**src/rtl/spiker_word_packer.sv**
```systemverilog
// Flow-controlled loader that assembles N_SPIKES spike bits from WIDTH-bit words into one frame.
// Optional per-frame popcount on spike_count_o is built only when SPIKER_PACKER_POPCOUNT_EN is defined.
module spiker_word_packer #(
    parameter int WIDTH    = 32,
    parameter int N_SPIKES = 784,
    localparam int N_WORDS = (N_SPIKES + WIDTH - 1) / WIDTH,
    localparam int IW      = (N_WORDS > 1) ? $clog2(N_WORDS) : 1,
    localparam int CW      = $clog2(N_SPIKES + 1)
) (
    input  logic                clk_i,
    input  logic                rst_ni,
    input  logic                clear_i,
    input  logic                word_valid_i,
    input  logic [WIDTH-1:0]    word_i,
    output logic                word_ready_o,
    output logic                frame_valid_o,
    input  logic                frame_ready_i,
    output logic [N_SPIKES-1:0] spikes_o,
    output logic [IW-1:0]       word_idx_o,
    output logic [CW-1:0]       spike_count_o
);

    // Handshakes: a word moves when word_valid_i & word_ready_o at a rising edge (and no clear_i);
    // a frame moves when frame_valid_o & frame_ready_i. Ready/valid outputs decode registered state only.
    typedef enum logic {
        S_FILL = 1'b0,
        S_FULL = 1'b1
    } state_t;

    state_t              state_q, state_d;
    logic [IW-1:0]       word_idx_q;
    logic [N_SPIKES-1:0] spikes_q;
    logic                accept;
    logic                last_word;

    assign word_ready_o  = (state_q == S_FILL);
    assign frame_valid_o = (state_q == S_FULL);
    assign word_idx_o    = word_idx_q;
    assign spikes_o      = spikes_q;

    assign last_word = (word_idx_q == IW'(N_WORDS - 1));
    assign accept    = word_valid_i & word_ready_o & ~clear_i;

    always_ff @(posedge clk_i or negedge rst_ni) begin
        if (!rst_ni) begin
            state_q <= S_FILL;
        end else begin
            state_q <= state_d;
        end
    end

    always_comb begin
        state_d = state_q;
        if (clear_i) begin
            state_d = S_FILL;
        end else begin
            case (state_q)
                S_FILL:  if (accept && last_word) state_d = S_FULL;
                S_FULL:  if (frame_ready_i) state_d = S_FILL;
                default: state_d = S_FILL;
            endcase
        end
    end

    always_ff @(posedge clk_i or negedge rst_ni) begin
        if (!rst_ni) begin
            word_idx_q <= '0;
        end else if (clear_i) begin
            word_idx_q <= '0;
        end else if (accept) begin
            word_idx_q <= last_word ? '0 : word_idx_q + IW'(1);
        end
    end

    // Bit-wise write so the last word's bits beyond N_SPIKES simply have no destination.
    always_ff @(posedge clk_i or negedge rst_ni) begin
        if (!rst_ni) begin
            spikes_q <= '0;
        end else if (accept) begin
            for (int i = 0; i < N_SPIKES; i++) begin
                if (word_idx_q == IW'(i / WIDTH)) begin
                    spikes_q[i] <= word_i[i % WIDTH];
                end
            end
        end
    end

`ifdef SPIKER_PACKER_POPCOUNT_EN
    localparam int              LAST_BITS = N_SPIKES - (N_WORDS - 1) * WIDTH;
    localparam logic [WIDTH-1:0] LAST_MASK = {WIDTH{1'b1}} >> (WIDTH - LAST_BITS);

    logic [WIDTH-1:0] masked_word;
    logic [CW-1:0]    word_pop;
    logic [CW-1:0]    count_q;

    always_comb begin
        masked_word = last_word ? (word_i & LAST_MASK) : word_i;
        word_pop    = '0;
        for (int j = 0; j < WIDTH; j++) begin
            word_pop = word_pop + CW'(masked_word[j]);
        end
    end

    // Index 0 marks the first accept of a frame, so the running count restarts there.
    always_ff @(posedge clk_i or negedge rst_ni) begin
        if (!rst_ni) begin
            count_q <= '0;
        end else if (clear_i) begin
            count_q <= '0;
        end else if (accept) begin
            count_q <= ((word_idx_q == '0) ? '0 : count_q) + word_pop;
        end
    end

    assign spike_count_o = count_q;
`else
    assign spike_count_o = '0;
`endif

endmodule
```
**config.mk**
```make
export PLATFORM = ihp-sg13g2
export DESIGN_NAME = spiker_word_packer
export DESIGN_NICKNAME = d
export VERILOG_FILES = /design/src/rtl/spiker_word_packer.sv
export SDC_FILE = /design/constraint.sdc
export NUM_CORES = 1
export LEC_CHECK = 0
export ABC_AREA = 1
export ABC_CLOCK_PERIOD_IN_PS = 1300
export BUFFER_PORTS_ARGS = -buffer_cell sg13g2_buf_2
export CORE_AREA = 18 18 335 416
export DETAILED_ROUTE_END_ITERATION = 16
export DIE_AREA = 0 0 353 434
export PLACE_DENSITY = 0.74
export SLEW_MARGIN = 20
export SYNTH_ARGS = -nofsm -noshare
export SYNTH_HDL_FRONTEND = slang
export SYNTH_SLANG_ARGS = --single-unit
```
**constraint.sdc**
```tcl
create_clock -name clk_i -period 1.3 [get_ports clk_i]
set_input_delay 0.26 -clock clk_i [delete_from_list [all_inputs] [get_ports clk_i]]
set_output_delay 0.26 -clock clk_i [all_outputs]
set_load 0.02 [all_outputs]
```
### Word-level counts from Yosys, hierarchy flattened

Cells that the tools add are included.

* bits of input ports: 37
* flip-flop bits (word level): 790

* equality and inequality tests: 24
* $add $sub $neg: 1
* multiplexer cells: 7
* bitwise gates (word level): 4
* reductions and logical operators: 28

Operator list (count)
* 2-bit AND reduction: 25
* 5-bit equality test (second input constant): 9
* 5-bit by 4-bit equality test with 1-bit output (second input constant): 8
* 5-bit by 3-bit equality test with 1-bit output (second input constant): 4
* 5-bit 2-to-1 mux: 3
* 5-bit by 2-bit equality test with 1-bit output (second input constant): 2
* 5-bit by 1-bit adder with 5-bit output (second input constant): 1
* 5-bit by 1-bit equality test with 1-bit output (second input constant): 1
* 5-bit logical NOT: 1
* 1-bit 2-to-1 mux: 3
* 1-bit AND: 2
* 1-bit NOT: 2
* 1-bit one-hot mux with 2 select lines: 1
* 2-bit nonzero test: 1
* 1-bit logical AND: 1

### Longest topological paths before layout

Gate-level depths: netlist (run 1).

* depth after elaboration: 7
* mapped depth: 10
* gate-level depth less buffers: 7

### Least setup slack after synthesis (run 1)

OpenSTA, ideal clock, no wires.

* kind: register to register
* start point: register state_q, in the netlist frame_valid_o
* end point: register spikes_q[257], in the netlist spikes_o[257]
* stages on the path, launching flop included: 11
* arrival time: 999 ps
* slack: 182 ps
* required time: 1182 ps
* period minus slack after synthesis: 1118 ps
* cells stage by stage: dfrbpq_1 -> inv_8 -> nand2_2 -> nor3_2 -> buf_8 -> buf_16 -> nand3_1 -> buf_4 -> buf_16 -> nand2_2 -> nand2_2

* word-level cells in the longest chain between the ends: 4

Ends and longest elaborated chain
* from (decl): RTL line 30 `state_t state_q, state_d;`
* from (signal assigned): RTL line 48 `state_q <= state_d;`
* 1-bit NOT
* named net word_ready_o: RTL line 15 `output logic word_ready_o,`
* 1-bit AND (2 in series): RTL line 42 `assign accept = word_valid_i & word_ready_o & ~clear_i;`
* 2-bit AND reduction (no line)
* to (signal, indexed assignment): RTL line 82 `spikes_q[i] <= word_i[i % WIDTH];`
* to (decl): RTL line 32 `logic [N_SPIKES-1:0] spikes_q;`

The timed path passes the listed nets, and every way through them passes these cells.
A chain may end at the register's enable or synchronous reset.

### Final worst setup path (run 1)

* start point: register state_q, in the netlist frame_valid_o
* end point: register spikes_q[356], in the netlist spikes_o[356]

* word-level cells in the longest chain between the ends: 4

Ends and longest elaborated chain (RTL line)
* 1-bit NOT
* 1-bit AND (2 in series): 42
* 2-bit AND reduction (no line)

Every way passes these cells.

==> impl_metrics.toml, run 1 <==
[synth]
ys.flop_type = "dfrbpq_1"
synth_largest_area_cell = "dfrbpq_1"
synth_area_leaders = "dfrbpq_1 (62%), o21ai_1 (7.8%), nand2_1 (7.4%)"
netlist_instances = 3034
yosysWarnings = 1
synth_seq_cells = 790
netlist_top_cells_count = "dfrbpq_1 (790), nand2_1 (633), o21ai_1 (532)"
yosysMostFrequentCell = "dfrbpq_1"
synth_cell_types = 23
seq_area_frac_synth_pct = 62.4
post_synth.cell_area_avg_sq_um = 20.4
synth.top_cell.area_share_pct = 62.4
syn_area_sq_um = 62000

[run]
maxCapViolations = 0

[timing]
setup_viol = 13
slew_headroom_pct = 83.7
slew_viol_final = 0
max_freq_ghz = 0.755
worstMarginPinSlew_ns = 0.408
fin_crit_ns = 1.32
holdWs_ns = 0.130
drv_fanout = 1
rsz0062_at_grt = "yes"
worst_slack_ns = -0.0238
fin_crit_sh_pct = 102
skew_ns = 0.0376
hold_viol = 0

[setup_path]
required_ns = 1.55
crit_path_end_kind = "flip-flop"
path_cells = "inv_8, nand2_2, nor3_2, buf_8, buf_8, nand3_1, buf_8, buf_1, buf_8, nand2_2, nand2_1"
reg2reg_depth = 11
crit_arrival_ns = 1.57
cp_max_fo = 8
path_common_cell = "buf_8"
critPathLaunchType = "flip-flop"
critical-path-slowest-cell = "dfrbpq_2"
critical_path_class = "reg2reg"
slowest_delay_ns = 0.20

[floorplanning]
rows = 105
fp.dieArea_sq_um = 153000
ioPinCount = 838
start_util_pct = 49.4
die_h_microns = 434
die_x_microns = 353
n_tap_cell = 0
core_area_sq_um = 126000

[cts]
clock-sinks = 790
cts_buffer_depth = 3
htree_levels = 4
cts_buffers = 116
clk_latency_ns = 0.37
cts-root-buf = "buf_16"
clkSlewWorstSetupHoldPaths_ns = 0.03
cts_tree = "done"

[final_layout]
drive_gt1_share_pct = 41.3
nFillCells = 5741
layout.nets = 4469
postLayoutCoreUtil_pct = 63.0
area_growth_pct = 27.6

[hold_path]
min_delay_path_depth = 3
hp-class = "in2reg"

[drt]
drtAntennaViolNets = 0
remaining_drc_errors = 0
first_pass_iters = 5
vias = 27613
drt-total-wl_microns = 171000
drtIter0Drc = 1926
vias_per_cell = 6.21
avgRoutedWirePerCell_microns = 38.5

[global_route]
grt_max_degree = 17
grt_overflow = 0
first_global_vias = 27597
grt_usage_pct = 13.9
antenna_found_initial = 1
grt_pass1_wl_microns = 239000

[place]
dp_hpwl_microns = 136000
pre_cts_ws_ns = -0.270
place_congestion = 0.693
port_buffers = 827

[power]
power_mw = 67.2
vdd_ir_drop_max_mv = 31.2
leakage_nw = 3650
power_density_nw_per_um2 = 849

[outcome]
violations = "max-fanout violations, negative setup slack"
status = "finished, violations left"
through the flow:
step | std cells | TNS (ns) | cell area [sq um]
finish | 4445 | -0.118 | 79100
global route | 4445 | -42.08 | 79100
CTS | 4405 | -0.154 | 77900
detailed placement | 4272 | -18.08 | 71700
global placement | 4269 | -4.50 | 71700
floorplan | 3043 | 0 | 62100
area by class of cell:
cell class	count	area [sq um]	share of cell area [%]
tie	10	72.6	0.0917
inverter	74	432	0.546
antenna	1	5.44	0.00688
sequential	790	38700	48.9
clock inverter	1	7.26	0.00917
timing repair buffer	1580	17200	21.7
clock buffer	129	5850	7.39
multi-input combinational	1860	16900	21.4
state kept, by name, indices dropped and copies added, names as in the netlist:
signal	count
frame_valid_o	1
spikes_o	784
word_idx_o	5
logic make-up after synthesis:
logic type | share of synthesized area (%)
XOR/XNOR | 0.0234
AO/OA/AOI/OAI | 8.31
flip-flops | 62.4
AND/OR/NAND/NOR | 18.7
buffers and inverters | 10.6
other | 0.0117
routing by layer:
metal / GRT usage, % / wire length [microns]
Metal5: 0.0441 / 396
Metal4: 0.173 / 4950
Metal3: 26.2 / 89000
Metal2: 29.4 / 76900
critical path: cells and delay by family (launching register included):
family / cells / cell delay, ns
flops: 1 / 0.20
buf+inv: 6 / 0.60
simple gates: 5 / 0.38
power breakdown:
part,internal (mW),switching [mW]
combinational,2.94,4.94
clock,14.4,7.26
sequential,36.3,1.33
total,53.6,13.5
worst paths after layout:
kind / from / end / slack [ns]
max in group asynchronous: rst_ni / spikes_o[591] / 0.57
min in group asynchronous: rst_ni / spikes_o[532] / 0.30
hold reg to reg: spikes_o[488] / spikes_o[488] / 0.28
setup / recovery: frame_valid_o / spikes_o[356] / -0.02
hold / removal: word_i[12] / spikes_o[364] / 0.13
setup reg to reg: frame_valid_o / spikes_o[356] / -0.02
placed cells by master, fill, tap and decap left out, types with 5 or more instances in the layout:
cell type,count
buf_2,998
dfrbpq_1,785
nand2_1,602
o21ai_1,532
nand2_2,402
buf_1,300
nand4_1,224
buf_16,150
buf_8,130
buf_4,128
inv_1,68
nor2_1,38
a21oi_1,36
tielo,10
nor2_2,9
nand3_1,9
dfrbpq_2,5
what timing repair did:
action,CTS,global route
pin swaps,8,21
gates resized for setup,33,133
endpoints found under the hold margin,0,3
hold buffers,0,3
setup buffers,4,36
setup endpoints to repair,198,655
Note: power is estimated with default switching activity, not from simulation.
==> inputs of run 2 (changes only) <==
- ABC_CLOCK_PERIOD_IN_PS: 1300 -> 1700
- clock period: 1.3 -> 1.7 ns (I/O delays scaled with it)
==> run 2 against run 1 <==
Net effect: the run ends with max-fanout violations unresolved; clock-buffer cell count did not move; cell area fell by 4.7%; first-iteration DRC count fell by 17%; core utilization fell by 3.0 points; maximum frequency fell by 13%; clock skew fell by 0.026 ns; die area did not move; setup slack improved by 0.20 ns; register-to-register slack improved by 0.20 ns.
==> impl_metrics.toml, run 2 (synthesis results as in run 1) <==
[timing]
rsz0062_at_grt = "no"
hold_viol = 0
worst_slack_ns = 0.172
setup_viol = 0
slew_headroom_pct = 84.3
fin_crit_sh_pct = 89.9
max_freq_ghz = 0.654
skew_ns = 0.0118
drv_fanout = 1
fin_crit_ns = 1.53
slew_viol_final = 0
worstMarginPinSlew_ns = 0.394
tns_ns = 0

[setup_path]
crit_path_end_kind = "flip-flop"
rrSetupSlack_ns = 0.17
crit_arrival_ns = 1.74
required_ns = 1.91
cp_max_fo = 8
critPathLaunchType = "flip-flop"
critical_path_class = "reg2reg"

[drt]
vias_per_cell = 6.25
vias = 27220
first_pass_iters = 5
drtAntennaViolNets = 0
drt-total-wl_microns = 168000
avgRoutedWirePerCell_microns = 38.6
remaining_drc_errors = 0
drtIter0Drc = 1606

[power]
power_density_nw_per_um2 = 675
power_frac_comb_pct = 10.9
seq_power_share_pct = 56.5
power.switching_mw = 10.2
vdd_ir_drop_max_mv = 38.4
switching_share_pct = 20.1
p_int_mw = 40.6
power_frac_clock_pct = 32.6
leakage_nw = 3750

[cts]
cts_setup_buffers = 0
clock-sinks = 790
cts_buffer_depth = 3
cts-root-buf = "buf_16"
cts.hold.buffers_added = 0
cts_tree = "done"
htree_levels = 4
cts_buffers = 116
clkSlewWorstSetupHoldPaths_ns = 0.03
clk_latency_ns = 0.35
cts_resized = 0

[final_layout]
final_common_cell = "buf_2"
nFillCells = 6103
antenna_cells = 0
layout.nets = 4377
drive_gt1_share_pct = 35.0
largest_register_ffs = 784
final_cell_mix = "buf_2 (928), dfrbpq_1 (790), nand2_1 (633)"
area_growth_pct = 21.5

[floorplanning]
rows = 105
start_util_pct = 49.4
fp.dieArea_sq_um = 153000
n_tap_cell = 0
die_x_microns = 353
ioPinCount = 838
die_h_microns = 434
core_area_sq_um = 126000

[place]
dp_hpwl_microns = 135000
pre_cts_ws_ns = 0.0636
place_congestion = 0.686
port_buffers = 827

[hold_path]
hp-class = "in2reg"

[global_route]
grt_usage_pct = 13.8
grt_max_degree = 17
antenna_found_initial = 0
grt_overflow = 0
grt_pass1_wl_microns = 238000
first_global_vias = 27617

[outcome]
status = "finished, violations left"
violations = "max-fanout violations"

[run]
maxCapViolations = 0
-- run 2: changes by cell type in the layout (fill, tap and decap cells not counted), sizes merged --
cell,before,now
antennanp,1,0
buf,1706,1617
dlygate4sd3,3,0
-- run 2: per-layer routing --
layer / share of wire, % / GRT usage (%) / routed length [microns] / vias to the layer above
Metal1: - / - / - / 13325
Metal2: 44 / 29.2 / 74600 / 13157
Metal3: 53 / 25.9 / 88200 / 712
Metal4: 2.7 / 0.206 / 4530 / 26
Metal5: 0.31 / 0.112 / 517 / -
-- run 2: power by group through the flow --
stage | combinational [mW] | sequential, mW | clock (mW)
final | 5.55 | 28.8 | 16.6
after global routing | 5.94 | 28.8 | 17.2
after CTS | 5.51 | 28.7 | 16.6
after detailed placement | 5.45 | 28.9 | 0
after global placement | 5.35 | 28.8 | 0
after floorplan | 1.75 | 29.6 | 0
-- run 2: path summary, 6_finish.rpt --
| path | from | to | depth (start not counted) |
|---|---|---|---|
| max | frame_valid_o | spikes_o[102] | 9 |
| min | frame_ready_i | frame_valid_o | 2 |
| max reg2reg | frame_valid_o | spikes_o[102] | 9 |
| min reg2reg | spikes_o[153] | spikes_o[153] | 2 |
| max in group asynchronous | rst_ni | spikes_o[169] | 6 |
| min in group asynchronous | rst_ni | spikes_o[675] | 2 |
-- run 2: worst max-delay path, cell delays in order (launching register included) --
cell	delay [ns]
dfrbpq_1	0.25
inv_8	0.04
nand2_2	0.15
nor3_2	0.16
buf_8	0.14
buf_1	0.10
nand2_2	0.12
buf_4	0.14
buf_1	0.15
o21ai_1	0.13
-- run 2: stage by stage --
stage / util [%] / cell area (sq um) / cells / hold slack (ns) / power, mW
final: 60.0 / 75400 / 4352 / 0.139 / 50.9
after global routing: 60.0 / 75400 / 4352 / 0.0702 / 52.0
after CTS: 60.0 / 75400 / 4352 / 0.0628 / 50.8
after detailed placement: 55.4 / 69500 / 4222 / 0.280 / 34.3
after global placement: 55.3 / 69500 / 4217 / 0.276 / 34.2
after floorplan: - / 62100 / 3043 / 0.324 / 31.3
-- run 2: layout make-up --
cell class	count	area, sq um	share of cell area, %
flip-flops and latches	790	38700	51.3
repair buffers	1488	13600	18.0
clock inverters	1	7.26	0.00963
tie cells	10	72.6	0.0963
multi-input cells	1860	16800	22.2
inverters	74	432	0.573
clock buffers	129	5850	7.76
==> inputs of run 3 (changes only) <==
--- a/config.mk
+++ b/config.mk
@@ -9,4 +9,5 @@
 export ABC_CLOCK_PERIOD_IN_PS = 1700
 export BUFFER_PORTS_ARGS = -buffer_cell sg13g2_buf_2
+export CAP_MARGIN = 15
 export CORE_AREA = 18 18 335 416
 export DETAILED_ROUTE_END_ITERATION = 16
==> constraint.sdc (replaced) <==
create_clock -name clk_i -period 1.7 [get_ports clk_i]
set_input_delay 0 -clock clk_i [delete_from_list [all_inputs] [get_ports clk_i]]
set_output_delay 0 -clock clk_i [all_outputs]
set_load 0.02 [all_outputs]
==> run 3 against run 2 <==
Net effect: the run still ends with max-fanout violations unresolved; flip-flop and latch count stayed put; core utilization hardly changed; largest cell class unchanged; cell area hardly changed; clock-buffer cell count stayed put; setup slack worse by 0.042 ns; maximum frequency is 2.7% lower; critical path depth stayed put; cell count is 0.74% higher; combinational power hardly changed; worst hold slack worse by 0.10 ns.
==> impl_metrics.toml, run 3 (synthesis results as in run 1) <==
[hold_path]
hp-class = "in2reg"

[global_route]
grt_overflow = 0
antenna_found_initial = 0
first_global_vias = 27431
grt_max_degree = 17
grt_pass1_wl_microns = 236000
grt_usage_pct = 13.7

[place]
place_congestion = 0.687
dp_hpwl_microns = 134000
port_buffers = 827

[drt]
remaining_drc_errors = 0
drtIter0Drc = 1858
vias_per_cell = 6.24
avgRoutedWirePerCell_microns = 38.2
drt-total-wl_microns = 168000
drtAntennaViolNets = 0
vias = 27357
first_pass_iters = 5

[cts]
clock-sinks = 790
clk_latency_ns = 0.36
cts-root-buf = "buf_16"
htree_levels = 4
clkSlewWorstSetupHoldPaths_ns = 0.03
cts_tree = "done"
cts_buffers = 116
cts_buffer_depth = 3

[run]
maxCapViolations = 0

[setup_path]
rrSetupSlack_ns = 0.13
required_ns = 1.92
critical_path.startpoint = "word_idx_o[1]"
cp-endpoint = "spikes_o[351]"
crit_path_end_kind = "flip-flop"
reg2reg_depth = 9
r2r-end = "spikes_o[351]"
critical_path_class = "reg2reg"
critPathLaunchType = "flip-flop"
cp_max_fo = 8
worst_r2r_startpoint = "word_idx_o[1]"
crit_arrival_ns = 1.79

[timing]
worstMarginPinSlew_ns = 0.336
max_freq_ghz = 0.637
hold_viol = 0
setup_viol = 0
tns_ns = 0
fin_crit_sh_pct = 92.4
fin_crit_ns = 1.57
drv_fanout = 1
holdWs_ns = 0.0390
rsz0062_at_grt = "no"
skew_ns = 0.0185
slew_headroom_pct = 86.6
slew_viol_final = 0

[final_layout]
largest_register_ffs = 784
final_common_cell = "buf_2"
final_cell_mix = "buf_2 (900), dfrbpq_1 (790), nand2_1 (633)"
antenna_cells = 0
area_growth_pct = 21.5
multi_input_area_sq_um = 16800
drive_gt1_share_pct = 33.4
nFillCells = 6097
ff_latch_area_sq_um = 38700
layout.nets = 4409

[outcome]
violations = "max-fanout violations"
status = "finished, violations left"

[floorplanning]
die_h_microns = 434
core_area_sq_um = 126000
rows = 105
start_util_pct = 49.4
ioPinCount = 838
die_x_microns = 353
n_tap_cell = 0
fp.dieArea_sq_um = 153000

[power]
vdd_ir_drop_max_mv = 17.9
power_density_nw_per_um2 = 675
leakage_nw = 3760
-- run 3: cell count changes in the layout (fill, tap and decap cells not counted), sizes merged --
| cell | delta |
|---|---|
| dlygate4sd3 | +34 |
| buf | -2 |
-- run 3: metal layers --
layer   wire length (microns)  vias to the layer above  share of wire (%)  GRT usage (%)
Metal5                    302                        -               0.18         0.0353
Metal4                   5000                       22                3.0          0.234
Metal3                  88200                      773                 53           25.9
Metal2                  74000                    13187                 44           29.0
Metal1                      -                    13375                  -              -
-- run 3: per-stage QoR --
stage / instance area [sq um] / utilization, % / total power, mW / cells / setup WS [ns]
3_3_place_gp: 68900 / 54.9 / 34.1 / 4212 / 0.218
6_report: 75400 / 60.0 / 50.9 / 4384 / 0.129
2_1_floorplan: 62100 / - / 31.3 / 3043 / 0.582
3_5_place_dp: 68900 / 54.9 / 34.2 / 4216 / 0.169
5_1_grt: 75400 / 60.0 / 51.9 / 4384 / 0.0144
4_1_cts: 75300 / 60.0 / 50.7 / 4380 / 0.147
-- run 3: final cells by class --
class	instances	share of cell area, %
Timing Repair Buffer	1520	18.0
Clock inverter	1	0.00963
Sequential cell	790	51.3
Inverter	74	0.573
Clock buffer	129	7.76
Tie cell	10	0.0963
Multi-Input combinational cell	1860	22.2
-- run 3: worst min-delay path by stage --
stage	from	endpoint	slack [ns]	cells past startpoint
detailed placement	frame_ready_i	frame_valid_o	0.16	2
global route	word_i[10]	spikes_o[490]	0.006	4
floorplan	frame_ready_i	frame_valid_o	0.08	1
global placement	frame_ready_i	frame_valid_o	0.17	2
finish	word_i[22]	spikes_o[22]	0.04	3
CTS	word_i[22]	spikes_o[22]	0.0002	3
-- run 3: critical path: stages (launching register included) --
cell	delay, ns
dfrbpq_1	0.23
inv_2	0.06
nor2_2	0.09
buf_2	0.17
buf_1	0.18
nand3_1	0.24
buf_4	0.18
buf_2	0.18
nand2_1	0.06
nand2_1	0.06
-- run 3: repair_timing --
| action | CTS | global route |
|---|---|---|
| endpoints found under the hold margin | 116 | 0 |
| resized for setup | 0 | 0 |
| setup buffers | 0 | 4 |
| hold buffers | 34 | 0 |
| endpoints found under the setup margin | 0 | 1 |
-- run 3: where the power goes --
| part | internal, mW | switching [mW] |
|---|---|---|
| clock | 11.0 | 5.60 |
| sequential | 27.8 | 0.944 |
| combinational | 1.86 | 3.69 |
